### config.mk
export PLATFORM = asap7
export DESIGN_NAME = demux_1xn_stream_flat
export DESIGN_NICKNAME = d
export VERILOG_FILES = /design/src/rtl/demux_1xn_stream_pkg.sv /design/src/rtl/demux_1xn_stream_if.sv /design/src/rtl/demux_chan_slot.sv /design/src/rtl/demux_1xn_stream.sv /design/src/flat_wrapper.sv
export SDC_FILE = /design/constraint.sdc
export NUM_CORES = 1
export LEC_CHECK = 0
export BUFFER_PORTS_ARGS = -buffer_cell BUFx4_ASAP7_75t_R
export CORE_MARGIN = 0.75
export CORE_UTILIZATION = 40
export CORNER = TC
export DETAILED_ROUTE_END_ITERATION = 7
export MAX_ROUTING_LAYER = M5
export PLACE_DENSITY = 0.71
export SYNTH_ARGS = -nofsm -noshare
export SYNTH_HDL_FRONTEND = slang
export SYNTH_SLANG_ARGS = --single-unit
### constraint.sdc
# times in ps, capacitances in fF
create_clock -name clk -period 360 [get_ports clk]
set_input_delay 18 -clock clk [delete_from_list [all_inputs] [get_ports clk]]
set_output_delay 18 -clock clk [all_outputs]
set_load 2 [all_outputs]
### src/rtl/demux_1xn_stream_pkg.sv
// Shared constants and helpers for the 1-to-N stream demultiplexer.
package demux_1xn_stream_pkg;

  localparam int DROP_W = 8;
  localparam logic [DROP_W-1:0] DROP_MAX = 8'd255;

  function automatic logic [DROP_W-1:0] sat_inc(input logic [DROP_W-1:0] v);
    return (v == DROP_MAX) ? v : v + 1'b1;
  endfunction

endpackage

### src/rtl/demux_1xn_stream_if.sv
// Handshake bundle between the upstream source, the demux and its N consumers.
interface demux_1xn_stream_if #(
  parameter int WIDTH    = 16,
  parameter int CHANNELS = 4,
  parameter int SELW     = 2
);
  import demux_1xn_stream_pkg::*;

  logic [WIDTH-1:0]          in_data;
  logic [SELW-1:0]           in_sel;
  logic                      in_bcast;
  logic                      in_valid;
  logic                      in_ready;
  logic [CHANNELS*WIDTH-1:0] out_data;
  logic [CHANNELS-1:0]       out_valid;
  logic [CHANNELS-1:0]       out_ready;
  logic                      sel_err;
  logic [DROP_W-1:0]         drop_cnt;

  modport master (
    output in_data, in_sel, in_bcast, in_valid, out_ready,
    input  in_ready, out_data, out_valid, sel_err, drop_cnt
  );

  modport slave (
    input  in_data, in_sel, in_bcast, in_valid, out_ready,
    output in_ready, out_data, out_valid, sel_err, drop_cnt
  );

endinterface

### src/rtl/demux_chan_slot.sv
// One-entry valid/ready holding register for a single output channel.
module demux_chan_slot #(
  parameter int WIDTH = 16
) (
  input  logic             clk,
  input  logic             rst_n,
  input  logic             load,
  input  logic [WIDTH-1:0] load_data,
  output logic [WIDTH-1:0] out_data,
  output logic             out_valid,
  input  logic             out_ready,
  output logic             free
);

  assign free = !out_valid || out_ready;

  // Load beats drain, so a slot can take a new word every cycle; data is kept after a drain.
  always_ff @(posedge clk or negedge rst_n) begin
    if (!rst_n) begin
      out_data  <= '0;
      out_valid <= 1'b0;
    end else if (load) begin
      out_data  <= load_data;
      out_valid <= 1'b1;
    end else if (out_valid && out_ready) begin
      out_valid <= 1'b0;
    end
  end

endmodule

### src/rtl/demux_1xn_stream.sv
// Registered 1-to-N demux: select decode, accept logic, drop reporting and per-channel slots.
module demux_1xn_stream
  import demux_1xn_stream_pkg::*;
#(
  parameter int WIDTH    = 16,
  parameter int CHANNELS = 4,
  parameter int SELW     = 2
) (
  input  logic               clk,
  input  logic               rst_n,
  demux_1xn_stream_if.slave  bus
);

  logic [CHANNELS-1:0]       sel_hit;
  logic [CHANNELS-1:0]       free;
  logic [CHANNELS-1:0]       load;
  logic [CHANNELS*WIDTH-1:0] slot_data;
  logic [CHANNELS-1:0]       slot_valid;
  logic                      in_range;
  logic                      all_free;
  logic                      in_ready;
  logic                      accept;
  logic                      drop;
  logic                      sel_err;
  logic [DROP_W-1:0]         drop_cnt;

  always_comb begin
    sel_hit = '0;
    for (int k = 0; k < CHANNELS; k++) sel_hit[k] = (bus.in_sel == SELW'(k));
  end

  assign in_range = |sel_hit;
  assign all_free = &free;

  // Broadcast waits for every slot so it is never partially delivered.
  always_comb begin
    in_ready = 1'b0;
    if (rst_n) begin
      if (bus.in_bcast)  in_ready = all_free;
      else if (in_range) in_ready = |(sel_hit & free);
      else               in_ready = 1'b1;
    end
  end

  assign accept = bus.in_valid & in_ready;
  assign load   = !accept     ? {CHANNELS{1'b0}} :
                  bus.in_bcast ? {CHANNELS{1'b1}} : sel_hit;
  assign drop   = accept & ~bus.in_bcast & ~in_range;

  always_ff @(posedge clk or negedge rst_n) begin
    if (!rst_n) begin
      sel_err  <= 1'b0;
      drop_cnt <= '0;
    end else begin
      sel_err <= drop;
      if (drop) drop_cnt <= sat_inc(drop_cnt);
    end
  end

  for (genvar k = 0; k < CHANNELS; k++) begin : g_chan
    demux_chan_slot #(.WIDTH(WIDTH)) u_slot (
      .clk       (clk),
      .rst_n     (rst_n),
      .load      (load[k]),
      .load_data (bus.in_data),
      .out_data  (slot_data[k*WIDTH +: WIDTH]),
      .out_valid (slot_valid[k]),
      .out_ready (bus.out_ready[k]),
      .free      (free[k])
    );
  end

  assign bus.in_ready  = in_ready;
  assign bus.out_data  = slot_data;
  assign bus.out_valid = slot_valid;
  assign bus.sel_err   = sel_err;
  assign bus.drop_cnt  = drop_cnt;

endmodule

### src/flat_wrapper.sv
// flat-port wrapper written by rule: the top's interface ports become plain ports
module demux_1xn_stream_flat import demux_1xn_stream_pkg::*;
#(
  parameter int WIDTH    = 16,
  parameter int CHANNELS = 4,
  parameter int SELW     = 2
)
  (clk, rst_n, bus_in_data, bus_in_sel, bus_in_bcast, bus_in_valid, bus_out_ready, bus_in_ready, bus_out_data, bus_out_valid, bus_sel_err, bus_drop_cnt);
  demux_1xn_stream_if #(.WIDTH(WIDTH), .CHANNELS(CHANNELS), .SELW(SELW)) bus_i ();
  input  logic clk;
  input  logic rst_n;
  input wire logic [$bits(bus_i.in_data)-1:0] bus_in_data;
  input wire logic [$bits(bus_i.in_sel)-1:0] bus_in_sel;
  input wire logic [$bits(bus_i.in_bcast)-1:0] bus_in_bcast;
  input wire logic [$bits(bus_i.in_valid)-1:0] bus_in_valid;
  input wire logic [$bits(bus_i.out_ready)-1:0] bus_out_ready;
  output wire logic [$bits(bus_i.in_ready)-1:0] bus_in_ready;
  output wire logic [$bits(bus_i.out_data)-1:0] bus_out_data;
  output wire logic [$bits(bus_i.out_valid)-1:0] bus_out_valid;
  output wire logic [$bits(bus_i.sel_err)-1:0] bus_sel_err;
  output wire logic [$bits(bus_i.drop_cnt)-1:0] bus_drop_cnt;
  assign bus_i.in_data = bus_in_data;
  assign bus_i.in_sel = bus_in_sel;
  assign bus_i.in_bcast = bus_in_bcast;
  assign bus_i.in_valid = bus_in_valid;
  assign bus_i.out_ready = bus_out_ready;
  assign bus_in_ready = bus_i.in_ready;
  assign bus_out_data = bus_i.out_data;
  assign bus_out_valid = bus_i.out_valid;
  assign bus_sel_err = bus_i.sel_err;
  assign bus_drop_cnt = bus_i.drop_cnt;
  demux_1xn_stream #(.WIDTH(WIDTH), .CHANNELS(CHANNELS), .SELW(SELW)) u_core (.clk(clk), .rst_n(rst_n), .bus(bus_i));
endmodule
---- Word level (Yosys, flattened, before mapping) ----
Cells that the tools add are included.
storage, ports and cells
  register bits ........................... 77
  latch bits .............................. 0
  memory bits (writable) .................. 0
  ROM bits ................................ 0
  input bits .............................. 26
  output and inout port bits .............. 78
  logic and storage cells ................. 56
  memories ................................ 0
operators by class
  add/sub/neg operators ................... 1
  $mul .................................... 0
  div/mod/pow operators ................... 0
  $lt $le $gt $ge ......................... 0
  equal/unequal tests ..................... 4
  shift-type cells ........................ 0
  mux-type cells .......................... 13
  bitwise operators ....................... 7
  reductions and logical operators ........ 21
operators by type and width
  kind                   count
  $mux W1                11
  $add A8 B1 Y8 const B  1
  $eq A8 B8 Y1 const B   1
  $mux W4                2
  $reduce_bool A2 Y1     4
  $reduce_or A4 Y1       2
  $and A4 B4 Y4          1
  $eq A2 B2 Y1 const B   2
  $logic_and A1 B1 Y1    4
  $logic_not A1 Y1       4
  $logic_or A1 B1 Y1     4
  $reduce_and A4 Y1      1
  $and A1 B1 Y1          3
  $not A1 Y1             3
  $eq A2 B1 Y1 const B   1
  $logic_not A2 Y1       1
  $reduce_and A2 Y1      1

---- Depth between registers and ports, before layout ----
Gate-level depths: netlist of the first run.
  word-level depth ........................ 11
  mapped depth ............................ 7
  gate-level depth less buffers ........... 4

---- By module ----
Synthesis of the first run repeated with hierarchy kept, for this count alone.
second synthesis, totals
  cell total of the unflattened synthesis .. 323
  area total of the unflattened synthesis .. 45.796 um^2
by module, submodules not included
  module            instances  cells an instance  area each (um^2)  seq. area each (um^2)
  demux_chan_slot   4          73                 10.789            6.444
  demux_1xn_stream  1          31                 2.639             0.000

---- Least setup slack after synthesis of the first run ----
Ideal clock, no wire load.
  path type ............................... register to register
  from .................................... register u_core.g_chan[3].u_slot.out_valid
  to ...................................... register u_core.g_chan[3].u_slot.out_data[5]
  setup time .............................. 19.1 ps
  data arrival time ....................... 237.4 ps
  required time ........................... 340.9 ps
  setup slack ............................. 103.4 ps
  stages on the path, launching flop included .. 7
  buffers on the path ..................... 2
  period minus slack after synthesis ...... 256.6 ps
  path through ............................ DFFASRHQNx1 > OA211x2 > AND4x1 > BUFx2 > BUFx2 > OA21x2 > AO21x1
on the way
  longest elaborated chain between the ends .. 9
  elaborated cells on any way between the ends .. 10
  classes of those cells .................. mux: 4; bitwise: 2; reduce/logical: 4
ends and longest elaborated chain
  element                 line                    text
  start, declared         demux_chan_slot.sv:10   output logic out_valid,
  start signal, assigned  demux_chan_slot.sv:21   out_valid <= 1'b0;
  start signal, assigned  demux_chan_slot.sv:24   out_valid <= 1'b1;
  start signal, assigned  demux_chan_slot.sv:26   out_valid <= 1'b0;
  $logic_not A1 Y1 *      demux_chan_slot.sv:15   assign free = !out_valid || out_ready;
  $logic_or A1 B1 Y1 *    demux_chan_slot.sv:15
  $and A4 B4 Y4           demux_1xn_stream.sv:40  else if (in_range) in_ready = |(sel_hit & free);
  $reduce_or A4 Y1        demux_1xn_stream.sv:40
  $mux W1                 demux_1xn_stream.sv:40
  $mux W1 *               demux_1xn_stream.sv:39  if (bus.in_bcast) in_ready = all_free;
  $mux W1 *               demux_1xn_stream.sv:38  if (rst_n) begin
  $and A1 B1 Y1 *         demux_1xn_stream.sv:45  assign accept = bus.in_valid & in_ready;
  $mux W4 *               demux_1xn_stream.sv:46  assign load = !accept ? {CHANNELS{1'b0}} :
  end signal, assigned    demux_chan_slot.sv:23   out_data <= load_data;
  end, declared           demux_chan_slot.sv:9    output logic [WIDTH-1:0] out_data,
Mark *: on every way between the ends. The rest lies on a longest branch, timed or not.
A chain may end at the register's enable or synchronous reset.

---- Worst setup path in the final report of the first run ----
  from .................................... register u_core.g_chan[2].u_slot.out_valid
  to ...................................... output bus_in_ready
on the way
  longest elaborated chain between the ends .. 7
  elaborated cells on any way between the ends .. 8
  classes of those cells .................. mux: 3; bitwise: 1; reduce/logical: 4
ends and longest elaborated chain
  element                 line                    text
  start, declared         demux_chan_slot.sv:10
  start signal, assigned  demux_chan_slot.sv:21
  start signal, assigned  demux_chan_slot.sv:24
  start signal, assigned  demux_chan_slot.sv:26
  $logic_not A1 Y1 *      demux_chan_slot.sv:15
  $logic_or A1 B1 Y1 *    demux_chan_slot.sv:15
  $and A4 B4 Y4           demux_1xn_stream.sv:40
  $reduce_or A4 Y1        demux_1xn_stream.sv:40
  $mux W1                 demux_1xn_stream.sv:40
  $mux W1 *               demux_1xn_stream.sv:39
  $mux W1 *               demux_1xn_stream.sv:38
  end, declared           flat_wrapper.sv:17      output wire logic [$bits(bus_i.in_ready)-1:0] bus_in_ready;
Marked as above.

==> metrics, run 1 <==
status=completed; TritonCTS clock tree=done; drt pass-1 iters=4; Starting Density=40.5%; min-delay worst type=input port to register; IO Pins=between 100 and 150; # port buffers=94; Worst path most repeated cell=OA21x2; setup tns final=0 ps; Sink Count=68; Multi-input gate area=~16 um2; post-synthesis compound-gate area fraction=26.3%; crit path kind=register to output port; Max Cap Violations=0; vias in the first global route=~3500; WP buf/inv=1; die height=~12 um; Worst Max-Slew Pin Slew=between 200 and 250 ps; skew final=between 3 and 4 ps; M2 wire length=around 380 um; max incr delay on CP=around 78 ps; antenna cells=0; M3 WL=roughly 530 um; Final WS setup=about 12 ps; Fin Hold WS=2.27 ps; post-synthesis xor/xnor area fraction=0%; fin crit share=96.5%; max layer used=M5; cells along the critical path=OA22x2, AO32x1, OA21x2, OA21x2, BUFx4; largest net degree at the start of global routing=70; Worst-Skew Late Latency=between 60 and 70 ps; CP delay by family, top=compound AO/OA/AOI/OAI gates; Worst EP required=between 300 and 400 ps; hpwl dp=between 800 and 900 um; largest family of logic cells by synthesized area=compound AO/OA/AOI/OAI gates; Cell variety after synth=27; Reg area=~26 um2; share of cells above drive strength 1=between 30% and 40%; Syn Std Cell Area=47.5 um2; Via Count=3723; max frequency=~2900 MHz; synth warn=1; slowest stage cell, crit path=DFFASRHQNx1; Crit. End Element=output port; pre-CTS setup slack=approximately 47 ps; Avg Cell Area, Syn=roughly 0.14 um2; dpl cells=553; Final Max Tran Viols=0; RSZ-0062 raised after global routing=no; post-route ant nets=0; PD cells=about 12000 nW/um2; Final GP Congestion=~0.63; Util after Layout=between 50% and 60%; core area=roughly 120 um2; Die X=about 12 um; Yosys reg bits=between 60 and 70; Worst Min Path Start=bus_in_data[12]; # nets final=545; cell count after synthesis=around 330; dominant synthesized flop cell=DFFASRHQNx1; simple-gate share of the synthesized area=7.00%; post-synthesis async set-or-reset flop share=100%; post-synthesis sequential area ratio=54.2%; initial DRC count=102; # fillers=621; post-CTS setup buffer count=0; most common cell in the synthesized netlist=INVx1; worst setup path start=u_core.g_chan[2].u_slot.out_valid; die area=between 150 and 200 um2; htree depth=3; total CTS buffers=9; cts hold-fix bufs=24; final hold vios=0; Clk pin slew, worst setup/hold paths=24 ps; Area contributors post-synth=DFFASRHQNx1 54%, AO21x1 12%, INVx1 6.5%; Avg WL per Cell=roughly 1.8 um; Root Buffer=BUFx4; CTS max path bufs=2; first-pass GRT wire length=1690 um; final setup violation count=0; top cell type's share of synthesized area=roughly 54%; minimum clock period=roughly 350 ps; Arrival @ worst endpoint=330 ps; RR Startpoint=u_core.g_chan[3].u_slot.out_valid; GRT Overall Usage=between 10% and 20%; post-CTS resize count=0; DRC=0; Worst VDD drop=around 0.0048 V; Remaining Overflow, GRT=0; Crit Path Max Fanout=9; Total Wirelength=between 1000 and 1500 um; startpoint types=register; Layout area overhead=36.1%; Rel. slew slack=between 30% and 40%; Final Non-Filler Cells=~600; Pleak=about 45 nW; num rows=40; M4 routed WL=between 100 and 150 um; adder-cell share of the synthesized area=0%; Yosys top cell by area=DFFASRHQNx1; most common library cells after synthesis=71 x INVx1, 68 x DFFASRHQNx1, 65 x AO21x1; drt via density=about 6.2
[area by class of cell]
cell class | count | area share (%)
Sequential cell | 68 | 39.8
Tap cell | 80 | 3.61
Tie cell | 77 | 5.21
Multi-Input combinational cell | 158 | 24.5
Clock buffer | 11 | 2.01
Inverter | 71 | 4.80
Clock inverter | 5 | 0.631
Timing Repair Buffer | 134 | 19.5
[power by group]
| part | total, mW | internal (mW) | switching, mW |
|---|---|---|---|
| Combinational | 0.334 | 0.184 | 0.150 |
| Clock | 0.156 | 0.0718 | 0.0844 |
| Sequential | 0.302 | 0.275 | 0.0268 |
[placed cells by master, fill, tap and decap left out, types with 2 or more instances in the layout]
master,synthesis,layout
AND3x1,16,16
AO21x1,65,65
AOI21x1,18,18
BUFx2,23,35
BUFx3,7,5
BUFx4,0,103
DFFASRHQNx1,68,68
INVx1,71,71
INVx3,0,2
INVx4,0,3
NOR2x1,3,3
OA211x2,18,18
OA21x2,19,19
OAI21x1,2,2
OR2x2,5,5
TIEHIx1,1,68
TIELOx1,1,9
[worst register-to-register path: cells and delay by family, from the launching register on]
kind / cells / stage delay, ps
AND/OR/NAND/NOR: 2 / 108
AO/OA/AOI/OAI: 2 / 129
flip-flops: 1 / 79
[routing by layer]
layer | up-vias | track usage, %
M7 | - | -
M6 | 0 | -
M5 | 0 | 4.44
M4 | 82 | 2.50
M3 | 292 | 16.3
M2 | 1988 | 20.7
M1 | 1361 | -
[path summary, 6_finish.rpt]
check | slack (ps) | depth (start not counted) | to
worst max-delay path | 12 | 5 | bus_in_ready
worst min-delay path | 2 | 3 | u_core.g_chan[2].u_slot.out_data[12]
worst max register to register | 40 | 4 | u_core.g_chan[2].u_slot.out_valid
worst min register to register | 69 | 2 | u_core.g_chan[3].u_slot.out_data[8]
max in group asynchronous | 292 | 2 | u_core.g_chan[0].u_slot.out_data[11]
min in group asynchronous | 14 | 2 | u_core.g_chan[0].u_slot.out_data[6]
[stage by stage]
step	cell area, um2	total power, mW
floorplan	50.8	0.500
global placement	60.4	0.633
detailed placement	60.4	0.636
CTS	63.9	0.792
global route	64.7	0.819
finish	64.7	0.791
[state kept, by name, indices dropped and copies added (netlist names)]
name	cells
u_core.g_chan.u_slot.out_data	64
u_core.g_chan.u_slot.out_valid	4
[cells by family (layout without fill, tap and decap cells)]
family,after synthesis,count (layout)
AND/OR/NAND/NOR,33,33
AO/OA/AOI/OAI,125,125
buffers and inverters,104,221
flip-flops,68,68
other,2,77
(Power assumes the default switching activity.)
==> run 2, diff against run 1 <==
Settings changed: RECOVER_POWER from default to 25.
==> run 2 against run 1 <==
  * Utilization hardly changed
  * Global-route usage stayed put
  * Non-clock buffer count stayed put
  * Flip-flop and latch count stayed put
  * Critical path type unchanged
==> metrics, run 2 (same netlist as run 1, synthesis figures left out) <==
M4 routed WL=~130 um; post-CTS setup buffer count=0; Clk pin slew, worst setup/hold paths=approximately 24 ps; flip-flop count of the largest register after layout=64; Worst EP required=342 ps; Multi-input gate area=between 15 and 20 um2; Crit. End Element=output port; fin crit share=96.9%; most common cell after layout, fill and taps aside=BUFx4; post-route ant nets=0; Pleak=~45 nW; IO Pins=104; largest net degree at the start of global routing=70; Remaining Overflow, GRT=0; Final Non-Filler Cells=slightly above 600; M2 wire length=375 um; die area=154 um2; htree depth=3; Avg WL per Cell=~1.8 um; share of cells above drive strength 1=between 30% and 40%; DRC=0; RSZ-0062 raised after global routing=no; Sink Count=a little under 70; biggest regs=u_core.g_chan.u_slot.out_data: 64 flops, u_core.g_chan.u_slot.out_valid: 4 flops; cells along the critical path=OA22x2, AO32x1, OA21x2, OA21x2, BUFx4; total CTS buffers=9; crit path kind=register to output port; slowest stage cell, crit path=DFFASRHQNx1; TritonCTS clock tree=done; drt pass-1 iters=4; vias in the first global route=3457; # fillers=a little over 600; Layout area overhead=36.1%; # nets final=between 500 and 600; Root Buffer=BUFx4; Rel. slew slack=approximately 7%; register-to-register setup slack=between 40 and 50 ps; die height=12.4 um; num rows=40; Total Wirelength=around 1100 um; first-pass GRT wire length=between 1500 and 2000 um; GRT Overall Usage=between 10% and 20%; core area=117 um2; max frequency=between 2000 and 3000 MHz; # port buffers=between 90 and 100; Reg with most FFs=u_core.g_chan.u_slot.out_data; hpwl dp=around 800 um; min-delay worst type=input port to register; dpl cells=approximately 550; final setup violation count=0; Arrival @ worst endpoint=between 300 and 400 ps; antenna cells=0; PD cells=12200 nW/um2; skew final=approximately 4 ps; Starting Density=40.5%; final hold vios=0; Crit Path Max Fanout=9; M3 WL=536 um; max incr delay on CP=~78 ps; drt via density=around 6.2; Worst Max-Slew Pin Slew=298 ps; Worst path most repeated cell=OA21x2; most frequent cells in the layout=103 x BUFx4, 71 x INVx1, 68 x DFFASRHQNx1, 68 x TIEHIx1, 65 x AO21x1; initial DRC count=100; P_int=approximately 530 uW; Final GP Congestion=between 0.6 and 0.7; Flop pwr share=a little under two fifths; Die X=between 10 and 15 um; Final Max Tran Viols=0; Max Cap Violations=0; Comb power frac=a little over two fifths; minimum clock period=around 350 ps; Worst VDD drop=0.00483 V; status=completed; switching part of the total=roughly a third; Reg area=25.8 um2; Clock power frac=between 10% and 20%; CTS max path bufs=2; Sw Pwr=~260 uW; setup tns final=0 ps; Worst-Skew Late Latency=between 60 and 70 ps; startpoint types=register; Via Count=~3700
run 2: cell types whose count changed in the layout (fill, tap and decap cells not counted):
cell   before  now
BUFx2      35   36
BUFx3       5    4
run 2: layout make-up:
class                      instances  area share, %
sequential                        68           39.9
multi-input combinational        158           24.5
timing repair buffer             134           19.4
tie                               77           5.21
inverter                          71           4.80
tap                               80           3.61
clock buffer                      11           2.01
clock inverter                     5          0.631
run 2: what timing repair did:
item,in CTS,in global routing
endpoints found under the hold margin,67,26
gates resized for setup,0,0
setup endpoints to repair,0,0
hold buffers,24,11
run 2: power by group through the flow:
stage               logic [mW]  registers [mW]  clock network (mW)
global placement         0.326           0.307                   0
floorplan                0.196           0.304                   0
finish                   0.333           0.302               0.156
CTS                      0.334           0.302               0.157
detailed placement       0.328           0.308                   0
global route             0.349           0.305               0.165
run 2: final timing paths:
kind | startpoint | endpoint | cells after the start
max in group asynchronous | rst_n | u_core.g_chan[3].u_slot.out_data[2] | 2
worst max register to register | u_core.g_chan[3].u_slot.out_valid | u_core.g_chan[2].u_slot.out_valid | 4
worst min register to register | u_core.g_chan[3].u_slot.out_data[8] | u_core.g_chan[3].u_slot.out_data[8] | 2
min in group asynchronous | rst_n | u_core.g_chan[0].u_slot.out_data[6] | 2
worst max-delay path | u_core.g_chan[2].u_slot.out_valid | bus_in_ready | 5
worst min-delay path | bus_in_data[13] | u_core.g_chan[0].u_slot.out_data[13] | 3
run 2: critical path, delay by kind of cell, from the launching register on:
family | cells | cell delay, ps
buf+inv | 1 | 29
compound gates | 4 | 159
flops | 1 | 78
run 2: per-layer routing:
| metal | global-route usage (%) | vias up | part of all wire, % |
|---|---|---|---|
| M6 | - | 0 | 0 |
| M5 | 4.44 | 0 | 6.5 |
| M3 | 16.3 | 297 | 48 |
| M4 | 2.50 | 84 | 11 |
| M2 | 20.7 | 2007 | 34 |
| M1 | - | 1361 | - |
| M7 | - | - | 0 |
run 2: metrics by stage:
| stage | setup WS, ps | hold WS, ps | util, % | instance area [um2] | total power [mW] |
|---|---|---|---|---|---|
| global placement | 57.0 | 39.9 | 51.6 | 60.4 | 0.633 |
| CTS | 13.0 | 0.0697 | 54.5 | 63.9 | 0.792 |
| finish | 11.2 | 2.24 | 55.2 | 64.7 | 0.791 |
| detailed placement | 46.7 | 40.9 | 51.6 | 60.4 | 0.636 |
| global route | 2.47 | 0.0812 | 55.2 | 64.7 | 0.819 |
| floorplan | 103 | -3.16 | - | 50.8 | 0.500 |
==> run 3, diff against run 2 <==
Settings changed: MAX_ROUTING_LAYER M5 to default.
==> run 3 against run 2 <==
  * Clock skew decreased by 0.21 ps
  * Routed wire length is 0.90% lower
  * Critical path depth stayed put
  * Largest cell class unchanged
  * Via count rose by 0.19%
  * Clock-buffer cell count grew 1
==> metrics, run 3 (same netlist as run 1, synthesis figures left out) <==
Reg with most FFs=u_core.g_chan.u_slot.out_data; Worst Min Path Start=bus_out_ready[3]; num rows=40; Worst EP required=342 ps; Root Buffer=BUFx4; startpoint types=register; Total Wirelength=1100 um; Crit. End Element=output port; # port buffers=94; max frequency=around 2900 MHz; Crit Path Max Fanout=9; crit path kind=register to output port; Clk pin slew, worst setup/hold paths=around 23 ps; # fillers=~610; Pleak=roughly 45 nW; WP buf/inv=1; die area=approximately 150 um2; worst setup path start=u_core.g_chan[2].u_slot.out_valid; status=completed; die height=12.4 um; RSZ-0062 raised after global routing=no; Avg WL per Cell=1.82 um; Multi-input gate area=around 16 um2; max incr delay on CP=between 70 and 80 ps; Reg area=25.8 um2; Final Max Tran Viols=0; Layout area overhead=36.6%; Final GP Congestion=around 0.56; M4 routed WL=~130 um; post-CTS setup buffer count=0; largest net degree at the start of global routing=70; drt via density=just over 6; Die X=12.4 um; DRC=0; Via Count=3756; post-route ant nets=0; setup tns final=0 ps; GRT Overall Usage=about 8.8%; slowest stage cell, crit path=DFFASRHQNx1; first-pass GRT wire length=approximately 1700 um; Starting Density=between 40 and 50%; share of cells above drive strength 1=between 30% and 40%; finished layout cell area=approximately 65 um2; hpwl dp=between 800 and 900 um; # nets final=approximately 550; RR Startpoint=u_core.g_chan[2].u_slot.out_valid; IO Pins=104; drt pass-1 iters=4; initial DRC count=about 100; Arrival @ worst endpoint=330 ps; CTS max path bufs=2; skew final=3.76 ps; pre-CTS setup slack=approximately 53 ps; htree depth=3; Worst Max-Slew Pin Slew=about 300 ps; final hold vios=0; Sink Count=68; Worst path most repeated cell=OA21x2; biggest regs=u_core.g_chan.u_slot.out_data: 64 flops, u_core.g_chan.u_slot.out_valid: 4 flops; TritonCTS clock tree=done; Worst VDD drop=roughly 0.0047 V; Power, Total=between 800 and 900 uW; vias in the first global route=between 3000 and 4000; Worst-Skew Late Latency=about 63 ps; minimum clock period=348 ps; CP delay by family, top=compound AO/OA/AOI/OAI gates; final setup violation count=0; Rel. slew slack=around 6%; M3 WL=between 500 and 600 um; most common cell after layout, fill and taps aside=BUFx4; core area=between 100 and 150 um2; fin crit share=96.5%; cells along the critical path=OA22x2, AO32x1, OA21x2, OA21x2, BUFx4; antenna cells=0; Placed Area=60.4 um2; PD cells=approximately 12000 nW/um2; flip-flop count of the largest register after layout=between 60 and 70; Final WS setup=about 12 ps; most frequent cells in the layout=103 x BUFx4, 71 x INVx1, 68 x DFFASRHQNx1, 68 x TIEHIx1, 65 x AO21x1; Max Cap Violations=0; total CTS buffers=9; Remaining Overflow, GRT=0; M2 wire length=376 um; min-delay worst type=input port to register
-- run 3: final cells by class --
cell class / instances / area share, %
Timing Repair Buffer: 135 / 19.5
Clock buffer: 12 / 2.36
Clock inverter: 4 / 0.517
Inverter: 71 / 4.78
Tie cell: 77 / 5.19
Sequential cell: 68 / 39.7
Multi-Input combinational cell: 158 / 24.4
Tap cell: 80 / 3.59
-- run 3: final timing paths --
path	endpoint	slack (ps)	cells after the start
worst max-delay path	bus_in_ready	12	5
worst min-delay path	u_core.g_chan[3].u_slot.out_valid	3	4
worst max register to register	u_core.g_chan[2].u_slot.out_valid	47	4
worst min register to register	u_core.g_chan[3].u_slot.out_valid	67	1
max in group asynchronous	u_core.g_chan[3].u_slot.out_data[12]	258	2
min in group asynchronous	u_core.g_chan[2].u_slot.out_data[3]	47	2
-- run 3: what timing repair did --
item | CTS | global route
setup endpoints to repair | 0 | 0
hold endpoints to repair | 67 | 30
gates resized for setup | 0 | 0
hold buffers | 22 | 14
-- run 3: worst min-delay path: cells and delay by family --
family | cells | cell delay [ps]
buffers and inverters | 3 | 55
AOI/OAI and AO/OA | 1 | 9
-- run 3: through the flow --
step                utilization, %  cells  hold slack (ps)
floorplan                        -    407            -3.16
global placement              51.6    553             39.9
detailed placement            51.6    553             39.9
CTS                           54.5    591            0.206
global route                  55.4    605            0.199
finish                        55.4    605             3.38
-- run 3: power breakdown --
group | switching (mW) | internal, mW | leakage [nW] | total, mW
Clock | 0.0831 | 0.0847 | 2.38 | 0.168
Combinational | 0.150 | 0.184 | 31.1 | 0.334
Sequential | 0.0267 | 0.275 | 11.5 | 0.302
-- run 3: per-layer routing --
metal	global-route usage [%]	up-vias	part of all wire (%)
M1	-	1363	-
M2	20.4	2009	34
M3	16.5	297	48
M4	3.32	87	12
M5	3.46	0	5.8
M6	0	0	0
M7	0	-	0
